### src/rtl/simd_inst_fetch_pkg.sv
// Shared configuration for the SIMD instruction fetch/issue block.
// Holds the TauCfg sizing constants and the NOP opcode encoding.
package simd_inst_fetch_pkg;
    localparam int N_INST           = 16;
    localparam int INST_W           = 32;
    localparam int WORK_BW          = 16;
    localparam int VDIM             = 4;
    localparam int MAX_WARP         = 4;
    localparam int MAX_PENDING_INST = 4;
    localparam logic [5:0] OPCODE_NOP = 6'd0;
endpackage

### src/rtl/simd_commit_fifo.sv
// In-order pending-instruction FIFO with writeback credit counter and commit engine.
// Emits one registered commit pulse per instruction; NOP entries need no writeback credit.
module simd_commit_fifo
    import simd_inst_fetch_pkg::*;
#(
    parameter int DEPTH  = 4,
    parameter int PC_BW  = 5,
    parameter int WID_BW = 2,
    parameter int CNT_BW = 3
) (
    input  logic              clk,
    input  logic              rst,
    input  logic              push,
    input  logic [PC_BW-1:0]  push_pc,
    input  logic [WID_BW-1:0] push_warpid,
    input  logic              push_nop,
    input  logic              wb_dval,
    output logic              commit_dval,
    output logic [PC_BW-1:0]  commit_pc,
    output logic [WID_BW-1:0] commit_warpid,
    output logic              empty,
    output logic              err
);
    localparam int PTR_BW = (DEPTH > 1) ? $clog2(DEPTH) : 1;
    localparam int OCC_BW = $clog2(DEPTH + 1);

    logic [PC_BW-1:0]  pc_q  [DEPTH];
    logic [WID_BW-1:0] wid_q [DEPTH];
    logic [DEPTH-1:0]  nop_q;
    logic [PTR_BW-1:0] wr_ptr, rd_ptr;
    logic [OCC_BW-1:0] occ;
    logic [CNT_BW-1:0] wbc;

    logic full, head_nop, pop, push_ok, wb_dec, wb_ovf;

    function automatic logic [PTR_BW-1:0] inc_ptr(input logic [PTR_BW-1:0] p);
        return (p == PTR_BW'(DEPTH - 1)) ? '0 : p + 1'b1;
    endfunction

    assign full     = (occ == OCC_BW'(DEPTH));
    assign empty    = (occ == '0);
    assign head_nop = nop_q[rd_ptr];
    // A writeback arriving this cycle can retire the head directly.
    assign pop      = !empty && (head_nop || (wbc != '0) || wb_dval);
    assign push_ok  = push && !full;
    assign wb_dec   = pop && !head_nop;
    assign wb_ovf   = wb_dval && !wb_dec && (wbc == CNT_BW'(DEPTH));
    assign err      = (push && full) || wb_ovf;

    always_ff @(posedge clk or posedge rst) begin
        if (rst) begin
            wr_ptr        <= '0;
            rd_ptr        <= '0;
            occ           <= '0;
            wbc           <= '0;
            nop_q         <= '0;
            commit_dval   <= 1'b0;
            commit_pc     <= '0;
            commit_warpid <= '0;
            for (int i = 0; i < DEPTH; i++) begin
                pc_q[i]  <= '0;
                wid_q[i] <= '0;
            end
        end else begin
            if (push_ok) begin
                pc_q[wr_ptr]  <= push_pc;
                wid_q[wr_ptr] <= push_warpid;
                nop_q[wr_ptr] <= push_nop;
                wr_ptr        <= inc_ptr(wr_ptr);
            end
            if (pop)
                rd_ptr <= inc_ptr(rd_ptr);
            if (push_ok && !pop)
                occ <= occ + 1'b1;
            else if (!push_ok && pop)
                occ <= occ - 1'b1;

            if (wb_dval && !wb_dec) begin
                if (!wb_ovf)
                    wbc <= wbc + 1'b1;
            end else if (!wb_dval && wb_dec) begin
                wbc <= wbc - 1'b1;
            end

            commit_dval <= pop;
            if (pop) begin
                commit_pc     <= pc_q[rd_ptr];
                commit_warpid <= wid_q[rd_ptr];
            end
        end
    end
endmodule

### src/rtl/simd_inst_fetch.sv
// SIMD instruction fetch/decode/issue: F (memory read) -> D (decode, ALU issue) -> in-order commit.
// Optional SIMD_FETCH_PERF_EN adds issue and stall performance counters.
module simd_inst_fetch
    import simd_inst_fetch_pkg::*;
#(
    parameter int N_INST    = simd_inst_fetch_pkg::N_INST,
    parameter int INST_W    = simd_inst_fetch_pkg::INST_W,
    parameter int WBW       = WORK_BW,
    parameter int VDIM      = simd_inst_fetch_pkg::VDIM,
    parameter int MAX_WARP  = simd_inst_fetch_pkg::MAX_WARP,
    parameter int N_PENDING = MAX_PENDING_INST,
    localparam int INST_BW  = $clog2(N_INST + 1),
    localparam int WID_BW   = (MAX_WARP > 1) ? $clog2(MAX_WARP) : 1,
    localparam int CNT_BW   = $clog2(N_PENDING + 1)
) (
    input  logic                      i_clk,
    input  logic                      i_rst,
    input  logic                      i_cfg_we,
    input  logic [INST_BW-1:0]        i_cfg_addr,
    input  logic [INST_W-1:0]         i_cfg_data,
    input  logic                      inst_rdy,
    output logic                      inst_ack,
    input  logic [INST_BW-1:0]        i_pc,
    input  logic [WID_BW-1:0]         i_warpid,
    input  logic [VDIM-1:0][WBW-1:0]  i_bofs,
    input  logic [VDIM-1:0][WBW-1:0]  i_aofs,
    output logic                      alu_rdy,
    input  logic                      alu_ack,
    output logic [INST_W-1:0]         o_inst,
    output logic [5:0]                o_opcode,
    output logic [INST_BW-1:0]        o_pc,
    output logic [WID_BW-1:0]         o_warpid,
    output logic [VDIM-1:0][WBW-1:0]  o_bofs,
    output logic [VDIM-1:0][WBW-1:0]  o_aofs,
    input  logic                      i_wb_dval,
    output logic                      inst_commit_dval,
    output logic [INST_BW-1:0]        o_commit_pc,
    output logic [WID_BW-1:0]         o_commit_warpid,
    output logic                      o_err
`ifdef SIMD_FETCH_PERF_EN
    ,
    output logic [31:0]               o_perf_issue,
    output logic [31:0]               o_perf_stall
`endif
);
    localparam int AW = $clog2(N_INST);

    logic [INST_W-1:0] mem [N_INST];

    logic                     f_v, d_v;
    logic [INST_W-1:0]        f_inst, d_inst;
    logic [INST_BW-1:0]       f_pc, d_pc;
    logic [WID_BW-1:0]        f_warpid, d_warpid;
    logic [VDIM-1:0][WBW-1:0] f_bofs, f_aofs, d_bofs, d_aofs;

    logic f_adv, d_done, d_nop, cfg_ok, fifo_empty, fifo_err;

    assign d_nop    = (d_inst[INST_W-1 -: 6] == OPCODE_NOP);
    assign alu_rdy  = d_v && !d_nop;
    assign d_done   = (alu_rdy && alu_ack) || (d_v && d_nop);
    assign f_adv    = f_v && (!d_v || d_done);
    assign inst_ack = inst_rdy && (!f_v || f_adv);
    // Memory may only change while nothing fetched from it is still in flight.
    assign cfg_ok   = !f_v && !d_v && fifo_empty;

    always_ff @(posedge i_clk) begin
        if (i_cfg_we && cfg_ok && (i_cfg_addr < INST_BW'(N_INST)))
            mem[i_cfg_addr[AW-1:0]] <= i_cfg_data;
    end

    always_ff @(posedge i_clk or posedge i_rst) begin
        if (i_rst) begin
            f_v      <= 1'b0;
            f_inst   <= '0;
            f_pc     <= '0;
            f_warpid <= '0;
            f_bofs   <= '0;
            f_aofs   <= '0;
            d_v      <= 1'b0;
            d_inst   <= '0;
            d_pc     <= '0;
            d_warpid <= '0;
            d_bofs   <= '0;
            d_aofs   <= '0;
        end else begin
            if (inst_ack) begin
                f_v      <= 1'b1;
                f_inst   <= (i_pc < INST_BW'(N_INST)) ? mem[i_pc[AW-1:0]] : '0;
                f_pc     <= i_pc;
                f_warpid <= i_warpid;
                f_bofs   <= i_bofs;
                f_aofs   <= i_aofs;
            end else if (f_adv) begin
                f_v <= 1'b0;
            end

            if (f_adv) begin
                d_v      <= 1'b1;
                d_inst   <= f_inst;
                d_pc     <= f_pc;
                d_warpid <= f_warpid;
                d_bofs   <= f_bofs;
                d_aofs   <= f_aofs;
            end else if (d_done) begin
                d_v <= 1'b0;
            end
        end
    end

    always_ff @(posedge i_clk or posedge i_rst) begin
        if (i_rst)
            o_err <= 1'b0;
        else if ((i_cfg_we && !cfg_ok) || fifo_err)
            o_err <= 1'b1;
    end

    assign o_inst   = d_inst;
    assign o_opcode = d_inst[INST_W-1 -: 6];
    assign o_pc     = d_pc;
    assign o_warpid = d_warpid;
    assign o_bofs   = d_bofs;
    assign o_aofs   = d_aofs;

    simd_commit_fifo #(
        .DEPTH  (N_PENDING),
        .PC_BW  (INST_BW),
        .WID_BW (WID_BW),
        .CNT_BW (CNT_BW)
    ) u_commit (
        .clk           (i_clk),
        .rst           (i_rst),
        .push          (d_done),
        .push_pc       (d_pc),
        .push_warpid   (d_warpid),
        .push_nop      (d_nop),
        .wb_dval       (i_wb_dval),
        .commit_dval   (inst_commit_dval),
        .commit_pc     (o_commit_pc),
        .commit_warpid (o_commit_warpid),
        .empty         (fifo_empty),
        .err           (fifo_err)
    );

`ifdef SIMD_FETCH_PERF_EN
    always_ff @(posedge i_clk or posedge i_rst) begin
        if (i_rst) begin
            o_perf_issue <= '0;
            o_perf_stall <= '0;
        end else begin
            if (alu_rdy && alu_ack)
                o_perf_issue <= o_perf_issue + 32'd1;
            if (alu_rdy && !alu_ack)
                o_perf_stall <= o_perf_stall + 32'd1;
        end
    end
`endif
endmodule

### config.mk
export PLATFORM = ihp-sg13g2
export DESIGN_NAME = simd_inst_fetch
export DESIGN_NICKNAME = d
export VERILOG_FILES = /design/src/rtl/simd_inst_fetch_pkg.sv /design/src/rtl/simd_commit_fifo.sv /design/src/rtl/simd_inst_fetch.sv
export SDC_FILE = /design/constraint.sdc
export NUM_CORES = 1
export LEC_CHECK = 0
export BUFFER_PORTS_ARGS = -buffer_cell sg13g2_buf_2
export CAP_MARGIN = 25
export CORE_MARGIN = 20
export CORE_UTILIZATION = 33
export CTS_CLUSTER_DIAMETER = 30
export DETAILED_ROUTE_END_ITERATION = 16
export SLEW_MARGIN = 0
export SYNTH_ARGS = -nofsm -noshare
export SYNTH_HDL_FRONTEND = slang
export SYNTH_SLANG_ARGS = --single-unit
### constraint.sdc
create_clock -name i_clk -period 10.3 [get_ports i_clk]
set_input_delay 2.06 -clock i_clk [delete_from_list [all_inputs] [get_ports i_clk]]
set_output_delay 2.06 -clock i_clk [all_outputs]
set_load 0.1 [all_outputs]
### Word-level counts from Yosys, hierarchy flattened

Memory sizes are Yosys's and may differ from the RTL's.
Index checks and enable logic that the tools add are counted.

* bits in registers: 387
* latch bits: 0
* bits in writable memories: 512
* ROM bits: 0
* input port bits: 178
* output and inout port bits: 184
* memories kept: 1

Memories
* mem: depth 16, width 32, read ports 1, clocked after memory_dff 0, write ports 1, RTL line simd_inst_fetch.sv:48 `logic [INST_W-1:0] mem [N_INST];`

* add/sub/neg operators: 6
* multiply operators: 0
* div/mod/pow operators: 0
* $lt $le $gt $ge: 8
* equal/unequal tests: 5
* shifts and indexed selects: 0
* muxes and demuxes: 31
* bitwise gates (word level): 2
* reductions and logical operators: 47

Operators by type and width (count)
* 32-bit two-way mux: 1
* 1-bit logical AND: 21
* 20-bit bitwise mux: 1
* 3-bit two-way mux: 5
* 5-bit two-way mux: 3
* 1-bit logical NOT: 11
* 5-bit binary-select mux with 2-bit select: 1
* 5-bit demux with 2-bit select: 1
* 5-bit less-than comparator (second input constant): 2
* 2-bit two-way mux: 5
* 8-bit bitwise mux: 1
* 1-bit two-way mux: 8
* 2-bit nonzero test: 4
* 1-bit logical OR: 7
* 3-bit by 1-bit adder with 3-bit output (second input constant): 2
* 3-bit == test (second input constant): 2
* 3-bit greater-or-equal comparator (second input constant): 2
* 6-bit logical NOT: 1
* 2-bit by 3-bit less-than comparator with 1-bit output (second input constant): 2
* 2-bit inverter with 3-bit output: 2
* 3-bit by 1-bit subtractor with 3-bit output (second input constant): 2
* 2-bit by 1-bit adder with 2-bit output (second input constant): 2
* 2-bit binary-select mux with 2-bit select: 1
* 4-bit bitwise mux: 1
* 10 further kinds: 11

### Logic depth before layout (Yosys ltp)

Gate-level depths: netlist of run 1.

* depth after elaboration: 11
* depth in mapped cells: 10
* depth with buffers taken out: 5

### Cells and area by module

Synthesis of run 1 repeated with hierarchy kept, for this count alone.

* cells, all modules: 2389
* area, all modules: 71267.2 sq um

Modules (own cells, without submodules)
* simd_inst_fetch: times used 1, cells an instance 2209, area an instance 66900.0 sq um, sequential area each 41591.5 sq um
* simd_commit_fifo: times used 1, cells an instance 180, area an instance 4367.3 sq um, sequential area each 2449.4 sq um

### Worst setup path after synthesis of run 1

OpenSTA, ideal clock, no wires.

* path kind: input -> output
* start: in alu_ack
* end: out inst_ack
* data arrival time: 3.014 ns
* required time: 8.240 ns
* slack: 5.226 ns
* stages: 8
* path buffers: 4
* path through: buf_1 nand3b_1 a21oi_1 nand2b_1 buf_4 buf_4 buf_4 inv_1

* word-level cells in the longest chain between the ends: 6

Ends and longest elaborated chain
* from (decl): RTL line simd_inst_fetch.sv:28 `input logic alu_ack,`
* 1-bit logical AND: RTL line simd_inst_fetch.sv:60 `assign d_done = (alu_rdy && alu_ack) || (d_v && d_nop);`
* 1-bit logical OR: RTL line simd_inst_fetch.sv:60
* 1-bit logical OR: RTL line simd_inst_fetch.sv:61 `assign f_adv = f_v && (!d_v || d_done);`
* 1-bit logical AND: RTL line simd_inst_fetch.sv:61
* 1-bit logical OR: RTL line simd_inst_fetch.sv:62 `assign inst_ack = inst_rdy && (!f_v || f_adv);`
* 1-bit logical AND: RTL line simd_inst_fetch.sv:62
* to (decl): RTL line simd_inst_fetch.sv:22 `output logic inst_ack,`

No other way between the ends.

### Worst setup path in the final report of run 1

Ends and elaborated chain as after synthesis.

==> impl_metrics.yaml, run 1 <==
status:
  status: "finished, violations left"
  failed_checks: "fanout limit"
logic_synthesis:
  avgSynthCellArea_um2: 30.5
  netlist.area_leader.share_pct: 60.9
  synth.yosys.seq_area_share_pct: 60.9
  syn-instance-count: 2370
  synth_area_leader_cell: "dfrbpq_1"
  yosys_warnings: 1
  yosys.cell_types.count: 35
  synth-seq-cells: 899
  ys_top_cells_by_area: "dfrbpq_1 61%, mux2_1 21%, mux4_1 8.8%, buf_16 3.6%, buf_1 1.0%"
  synth_area_um2: 72400
critical_path:
  critical_path_arrival_ps: 3180
  critPathLaunchType: "primary input"
  cpMostUsedCell: "buf_2"
  worstSetupStartpoint: "alu_ack"
  cp_cell_sequence: "buf_2, nand3b_1, a21oi_1, nand2b_1, inv_1, buf_2"
  slowest_delay_ps: 340
  worstPathRequired_ps: 8240
  crit_type: "in -> out"
  cpMaxStageDelayCell: "nand2b_1"
  end_kind: "primary output"
  cp_max_fo: 8
  r2r_start: "o_inst[26]$_DFFE_PP0P_"
timing:
  max_freq_mhz: 191
  worst_pin_slew_ps: 715
  finalSetupViolations: 0
  drv_fanout: 1
  hold_viol_final: 0
  fin_crit_ps: 5240
  fin_tns_setup_ps: 0
  skew_ps: 20.4
  rsz0062_at_grt: "false"
  post-route-period-util_pct: 50.9
  slew_headroom_pct: 71.5
  final_max_slew_viol_count: 0
clocking:
  ctsRootBufferMaster: "buf_16"
  clk_latency_ps: 420
  cts_setup_buffers: 0
  clock_sinks: 899
  cts.path.max_buffers: 4
  h-tree-depth: 6
  cts_tree: "built"
  ctsResizeCount: 0
  clk_pin_slew_ps: 20
  cts_made_buffers: 325
  hold_buffers: 0
route:
  wl_metal4_um: 865
  drc: 0
  num_vias: 21900
  wl_per_cell_um: 37.0
  metal2_length_um: 70600
  first_pass_iters: 5
  routed_via_density: 5.79
  final_antenna_net_count: 0
  wirelength_um: 140000
  wl_metal3_um: 68400
  drtIter0Drc: 693
run:
  maxCapViolCount: 0
floorplanning:
  die_h_um: 508
  core-area_um2: 218000
  initial_utilization_pct: 33.3
  fp.dieArea_um2: 258000
  taps: 0
  io_pins: 362
  die_width_um: 508
  row_count: 123
worst_hold_path:
  min-delay-start: "f_inst[16]$_DFFE_PP0P_"
  hp-class: "reg -> reg"
grt:
  grt-ovfl-total: 0
  grt_max_degree: 17
  grt_usage_pct: 6.89
  grt_pass1_wl_um: 204000
  antenna_found_initial: 0
  grt_pass1_vias: 24900
pwr:
  ir_drop_mv: 2.37
  swShare_pct: 19.2
  p_leak_nw: 8620
  p_per_area_nw_per_um2: 144
  clkPwrFrac_pct: 50.4
  power_switching_mw: 2.61
  p_seq_share_pct: 40.4
  intPower_mw: 10.9
  combPwrFrac_pct: 9.2
layout:
  area_growth_pct: 29.9
  nets: 3798
  diodes: 0
  final_cells: 3783
  drive_gt1_share_pct: 21.5
place:
  portBuffers: 361
  dp.cells: 3293
  dp_hpwl_um: 103000
  gp_congestion: 0.563
[per-layer routing]
metal   track usage [%]  share of wire (%)  vias up
Metal1                -                  -    11700
Metal5                0                  0        -
Metal4           0.0305               0.62        0
Metal3             12.2                 49       77
Metal2             15.6                 50    10100
[cells in the final DEF (no fill, tap or decap), types with 3 or more instances in the layout]
master	n
dfrbpq_1	899
mux2_1	856
tiehi	512
buf_2	361
buf_16	344
buf_1	300
mux4_1	168
inv_1	101
inv_2	43
nand2_1	37
o21ai_1	35
buf_8	33
nor2_2	12
inv_4	12
nand3_1	10
nor2_1	9
a21oi_1	7
nor3_2	6
nand3b_1	5
nor2b_1	4
nor3_1	4
xnor2_1	4
nand2b_1	3
xor2_1	3
[through the flow]
stage	hold slack [ps]	power (mW)	worst slack, ps	area (um^2)	util (%)
6_report	279	13.6	5060	94000	43.2
5_1_grt	267	13.9	4970	94000	43.2
4_1_cts	283	13.6	5040	94000	43.2
3_5_place_dp	277	6.76	5040	76900	35.3
3_3_place_gp	273	6.75	5040	76900	35.3
2_1_floorplan	262	6.54	1520	76100	-
[power groups by stage]
stage | logic [mW] | clock network, mW | registers [mW]
2_1_floorplan | 0.646 | 0 | 5.89
3_3_place_gp | 1.24 | 0 | 5.50
3_5_place_dp | 1.25 | 0 | 5.51
4_1_cts | 1.26 | 6.85 | 5.49
5_1_grt | 1.32 | 7.02 | 5.52
6_report | 1.25 | 6.83 | 5.48
[state kept, by name, summed over array words and instances (netlist names), 8 cells and up]
| register | cells |
|---|---|
| f_aofs | 64 |
| f_bofs | 64 |
| o_bofs | 64 |
| o_aofs | 64 |
| u_commit.pc_q | 20 |
| f_inst | 32 |
| mem | 512 |
| o_inst | 32 |
| u_commit.wid_q | 8 |
[logic make-up after synthesis]
kind of cell,count (synthesis),synth area share [%]
DFF,899,60.9
other,1,0.0100
xor gates and xnor gates,7,0.140
buffers and inverters,292,6.75
AOI/OAI and AO/OA,46,0.604
and+or+nand+nor,101,1.32
muxes,1024,30.3
[path summary, 6_finish.rpt]
kind	end	slack (ps)	cells past startpoint
max	inst_ack	5060	6
min	f_inst[16]$_DFFE_PP0P_	280	2
max reg2reg	o_aofs[19]$_DFFE_PP0P_	7300	11
min reg2reg	f_inst[16]$_DFFE_PP0P_	280	2
max in group asynchronous	o_aofs[22]$_DFFE_PP0P_	6660	9
min in group asynchronous	o_aofs[61]$_DFFE_PP0P_	2040	2
[Yosys cell counts (all sizes together)]
cell    number
dfrbpq     899
mux2       856
buf        249
mux4       168
inv         43
nand2       37
o21ai       35
nor2        21
nand3       10
nor3        10
a21oi        8
nand3b       5
nand2b       4
nor2b        4
xnor2        4
xor2         3
a221oi       2
and2         2
and3         2
nor4         2
or2          2
a21o         1
and4         1
or4          1
tiehi        1
[critical path: cells and delay by family]
| family | cells | cell delay (ps) |
|---|---|---|
| buf+inv | 3 | 660 |
| simple gates | 2 | 420 |
| compound gates | 1 | 40 |
[cell type report]
class | instances | area (um^2)
fillers | 12000 | 124000
flip-flops and latches | 899 | 44000
multi-input cells | 1178 | 23400
clock buffers | 377 | 16400
repair buffers | 661 | 5450
tie cells | 512 | 3720
clock inverters | 113 | 758
inverters | 43 | 234
Power figures use the tool's default switching activity.
==> run 2: changes to the inputs <==
- clock period: 10.3 -> 4.8 ns (I/O delays scaled with it)
==> impl_metrics.yaml, run 2 (synthesis gave the netlist of run 1 again) <==
status:
  status: "finished, violations left"
  failed_checks: "fanout limit"
layout:
  largest_reg_flops: 512
  fill_cells: 12000
  area_growth_pct: 29.7
  diodes: 0
  final_core_util_pct: 43.1
  final_cell_mix: "899 x dfrbpq_1, 856 x mux2_1, 512 x tiehi"
  final_common_cell: "dfrbpq_1"
  drive_gt1_share_pct: 21.8
  nets: 3809
clocking:
  h-tree-depth: 6
  cts_made_buffers: 322
  hold_buffers: 0
  ctsRootBufferMaster: "buf_16"
  cts_tree: "built"
  clk_latency_ps: 460
  ctsResizeCount: 0
  cts_setup_buffers: 0
  cts.path.max_buffers: 4
  clock_sinks: 899
  clk_pin_slew_ps: 20
grt:
  grt_max_degree: 17
  grt_pass1_wl_um: 204000
  grt_usage_pct: 6.89
  grt-ovfl-total: 0
  grt_pass1_vias: 24800
  antenna_found_initial: 2
floorplanning:
  io_pins: 362
  taps: 0
  row_count: 123
  die_h_um: 508
  fp.dieArea_um2: 258000
  initial_utilization_pct: 33.3
  core-area_um2: 218000
  die_width_um: 508
timing:
  post-route-period-util_pct: 61.1
  fin_crit_ps: 2930
  drv_fanout: 1
  max_freq_mhz: 341
  worst_pin_slew_ps: 876
  final_max_slew_viol_count: 0
  rsz0062_at_grt: "false"
  slew_headroom_pct: 65.1
  hold_viol_final: 0
  skew_ps: 87.9
  fin_tns_setup_ps: 0
  finalSetupViolations: 0
  whs_ps: 277
pwr:
  ir_drop_mv: 8.39
  p_per_area_nw_per_um2: 307
  p_leak_nw: 8620
worst_hold_path:
  hold_depth: 2
  min-delay-start: "f_inst[25]$_DFFE_PP0P_"
  min_to: "f_inst[25]$_DFFE_PP0P_"
  hp-class: "reg -> reg"
critical_path:
  rrSetupSlack_ps: 2400
  crit_type: "in -> out"
  r2r.worst_path.cells: 8
  end_kind: "primary output"
  critical_path_arrival_ps: 1970
  r2r_start: "o_inst[30]$_DFFE_PP0P_"
  worstReg2RegEnd: "o_inst[11]$_DFFE_PP0P_"
  critPathLaunchType: "primary input"
  cp_max_fo: 8
  worstPathRequired_ps: 3840
route:
  num_vias: 22000
  final_antenna_net_count: 0
  drc: 0
  routed_via_density: 5.80
  wl_per_cell_um: 36.9
  first_pass_iters: 4
  drtIter0Drc: 810
  wirelength_um: 140000
place:
  gp_congestion: 0.574
  dp_hpwl_um: 104000
  portBuffers: 361
run:
  maxCapViolCount: 0
[run 2: worst max path at each step]
stage,from,end,slack [ps],cells after the start
finish,alu_ack,inst_ack,1870,7
CTS,alu_ack,inst_ack,1850,7
global route,o_inst[26]$_DFFE_PP0P_,inst_ack,1600,6
detailed placement,alu_ack,f_aofs[8]$_DFFE_PP0P_,1760,10
floorplan,i_rst,d_v$_DFFE_PP0P_,350,1
global placement,alu_ack,f_aofs[17]$_DFFE_PP0P_,1770,10
[run 2: critical path, cell delays in order]
cell      delay, ps
buf_2            80
nand3b_1        120
a21oi_1         110
nand2b_1        230
buf_4           200
inv_1            50
buf_2           210
[run 2: where the power goes]
group,internal (mW),switching [mW]
logic,1.10,1.59
clock network,10.8,3.63
registers,11.4,0.376
[run 2: cell type report]
cell class | instances | area (um^2) | area share (%)
clock buffers | 366 | 16000 | 17.1
clock inverters | 117 | 791 | 0.843
inverters | 43 | 236 | 0.251
multi-input cells | 1178 | 23400 | 25.0
flip-flops and latches | 899 | 44000 | 46.9
tie cells | 512 | 3720 | 3.96
repair buffers | 675 | 5610 | 5.98
[run 2: layer usage]
layer   part of all wire [%]  wire [um]  global-route usage, %
Metal5                0.0036          5                      0
Metal2                    51      71700                   16.0
Metal4                  0.95       1330                 0.0257
Metal3                    48      66800                   11.9
[run 2: through the flow]
step	worst slack, ps	total power [mW]	area (um^2)	instances
after floorplan	350	14.0	76100	2881
after global placement	1770	14.5	77000	3305
after detailed placement	1760	14.5	77000	3305
after CTS	1850	28.9	93800	3788
after global routing	1600	29.6	93800	3790
final	1870	28.8	93800	3790
==> run 3: changes to the inputs <==
- ABC_AREA: not set -> 1
- clock period: 4.8 -> 2.6 ns (I/O delays scaled with it)
==> impl_metrics.yaml, run 3 <==
clocking:
  hold_buffers: 0
  clock_sinks: 899
  clk_pin_slew_ps: 20
  ctsRootBufferMaster: "buf_16"
  cts_tree: "built"
  clk_latency_ps: 430
  cts_made_buffers: 322
  h-tree-depth: 6
  cts.path.max_buffers: 4
critical_path:
  slowest_delay_ps: 390
  critPathLaunchType: "flip-flop"
  end_kind: "flip-flop"
  cp_max_fo: 8
  worstPathRequired_ps: 2870
  crit_type: "reg -> reg"
  cpMostUsedCell: "buf_1"
  cp_cell_sequence: "nor2_2, nand4_1, nor3_2, and2_1, nand3_1, buf_1, buf_1, o21ai_1"
  cp_num_buf_inv: 2
  crit_family: "simple AND/OR/NAND/NOR gates"
  cpMaxStageDelayCell: "nor3_2"
  critical_path_arrival_ps: 2540
  rrSetupSlack_ps: 320
layout:
  drive_gt1_share_pct: 16.5
  final_cell_mix: "899 x dfrbpq_1, 836 x o21ai_1, 669 x nand2_1"
  final_cells: 5565
  final_common_cell: "dfrbpq_1"
  area_growth_pct: 31.4
  nets: 5578
  largest_reg_flops: 512
  diodes: 0
  fill_cells: 12800
pwr:
  p_per_area_nw_per_um2: 635
  p_leak_nw: 8610
  ir_drop_mv: 14.3
floorplanning:
  io_pins: 362
  taps: 0
  initial_utilization_pct: 33.4
  fp.dieArea_um2: 265000
  row_count: 124
  core-area_um2: 222000
  die_width_um: 515
  die_h_um: 515
grt:
  antenna_found_initial: 0
  grt_pass1_wl_um: 248000
  grt_max_degree: 17
  grt-ovfl-total: 0
  grt_pass1_vias: 32800
  grt_usage_pct: 7.98
timing:
  fin_tns_setup_ps: 0
  rsz0062_at_grt: "false"
  drv_fanout: 1
  skew_ps: 28.8
  fin_crit_ps: 2280
  finalSetupViolations: 0
  hold_viol_final: 0
  worst_pin_slew_ps: 413
  final_max_slew_viol_count: 0
  post-route-period-util_pct: 87.5
  slew_headroom_pct: 83.5
  max_freq_mhz: 439
status:
  status: "finished, violations left"
  failed_checks: "fanout limit"
logic_synthesis:
  synth_area_um2: 74300
  synth-main-ff-cell: "dfrbpq_1"
  synth_most_common_cell: "dfrbpq_1"
  synth_commonest_cells: "899 x dfrbpq_1, 836 x o21ai_1, 669 x nand2_1, 276 x mux2_1, 266 x inv_1"
  netlist.area_leader.share_pct: 59.3
  yosys.cell_types.count: 28
  synth_area_leader_cell: "dfrbpq_1"
  syn-instance-count: 3937
  ys_top_cells_by_area: "dfrbpq_1 59%, o21ai_1 10%, mux2_1 6.7%, nand2_1 6.5%, nand3_1 3.2%"
  avgSynthCellArea_um2: 18.9
  synth.yosys.seq_area_share_pct: 59.3
  synth-seq-cells: 899
  yosys_warnings: 1
worst_hold_path:
  hp-class: "reg -> reg"
run:
  maxCapViolCount: 0
route:
  wirelength_um: 168000
  wl_per_cell_um: 30.1
  drc: 0
  num_vias: 31600
  routed_via_density: 5.68
  drtIter0Drc: 1438
  first_pass_iters: 4
  final_antenna_net_count: 0
place:
  portBuffers: 361
  gp_congestion: 0.584
  dp_hpwl_um: 126000
  dp.cells: 5075
run 3: changes by cell type in the layout (fill, tap and decap cells not counted), moves of 41 or more:
cell | previous run | this run
o21ai_1 | 35 | 836
nand2_1 | 37 | 669
mux2_1 | 856 | 276
nand3_1 | 10 | 264
inv_1 | 96 | 325
buf_1 | 297 | 516
a21oi_1 | 7 | 193
mux4_1 | 168 | 0
nand2b_1 | 3 | 94
nand2_2 | 0 | 41
run 3: metrics by stage:
stage	total power [mW]	utilization (%)	hold WS [ps]	setup slack [ps]	area (um^2)
4_1_cts	62.0	43.9	190	115	97600
3_5_place_dp	35.3	36.3	280	329	80800
5_1_grt	63.6	43.9	134	132	97600
6_report	62.0	43.9	283	324	97600
3_3_place_gp	35.2	36.3	276	360	80700
2_1_floorplan	32.5	-	264	199	78000
run 3: power by group:
group	switching (mW)	internal, mW
clock	6.75	19.9
combinational	8.05	3.26
sequential	1.15	22.9
run 3: worst paths after layout:
| path | startpoint | to | cells past startpoint |
|---|---|---|---|
| max | u_commit.occ[0]$_DFFE_PP0P_ | mem[10][16]$_DFFE_PP_ | 8 |
| min in group asynchronous | i_rst | f_aofs[39]$_DFFE_PP0P_ | 3 |
| max in group asynchronous | i_rst | f_aofs[7]$_DFFE_PP0P_ | 6 |
| min reg2reg | mem[9][1]$_DFFE_PP_ | mem[9][1]$_DFFE_PP_ | 2 |
| max reg2reg | u_commit.occ[0]$_DFFE_PP0P_ | mem[10][16]$_DFFE_PP_ | 8 |
| min | mem[9][1]$_DFFE_PP_ | mem[9][1]$_DFFE_PP_ | 2 |
run 3: layout make-up:
type,instances,area (um^2),share of cell area [%]
clock buffers,371,16100,16.5
clock inverters,118,778,0.797
inverters,270,1490,1.52
multi-input cells,2441,23500,24.1
flip-flops and latches,899,44000,45.1
tie cells,512,3720,3.81
repair buffers,954,8010,8.21
run 3: logic make-up after synthesis:
kind of cell	synth area share, %
other	0.00977
AO/OA/AOI/OAI	12.7
flip-flops	59.3
buffers and inverters	9.09
multiplexers	6.74
XOR/XNOR	0.117
AND/OR/NAND/NOR	12.1
run 3: worst register-to-register path: stages, from the launching register on:
cell and delay (ps):
dfrbpq_1 200, nor2_2 120, nand4_1 250, nor3_2 390, and2_1 260, nand3_1 240
buf_1 280, buf_1 250, o21ai_1 150
run 3: per-layer routing:
| layer | track usage, % | wire length [um] | up-vias | share of wire [%] |
|---|---|---|---|---|
| Metal5 | 0 | 39 | - | 0.023 |
| Metal4 | 0.207 | 4090 | 10 | 2.4 |
| Metal3 | 14.0 | 81500 | 537 | 49 |
| Metal2 | 18.0 | 81900 | 14600 | 49 |
| Metal1 | - | - | 16500 | - |
run 3: timing repair:
action | in CTS | in global routing
setup buffers | 0 | 1
resized for setup | 1 | 0
endpoints found under the setup margin | 1 | 1
pin swaps | 0 | 1
endpoints found under the hold margin | 0 | 0
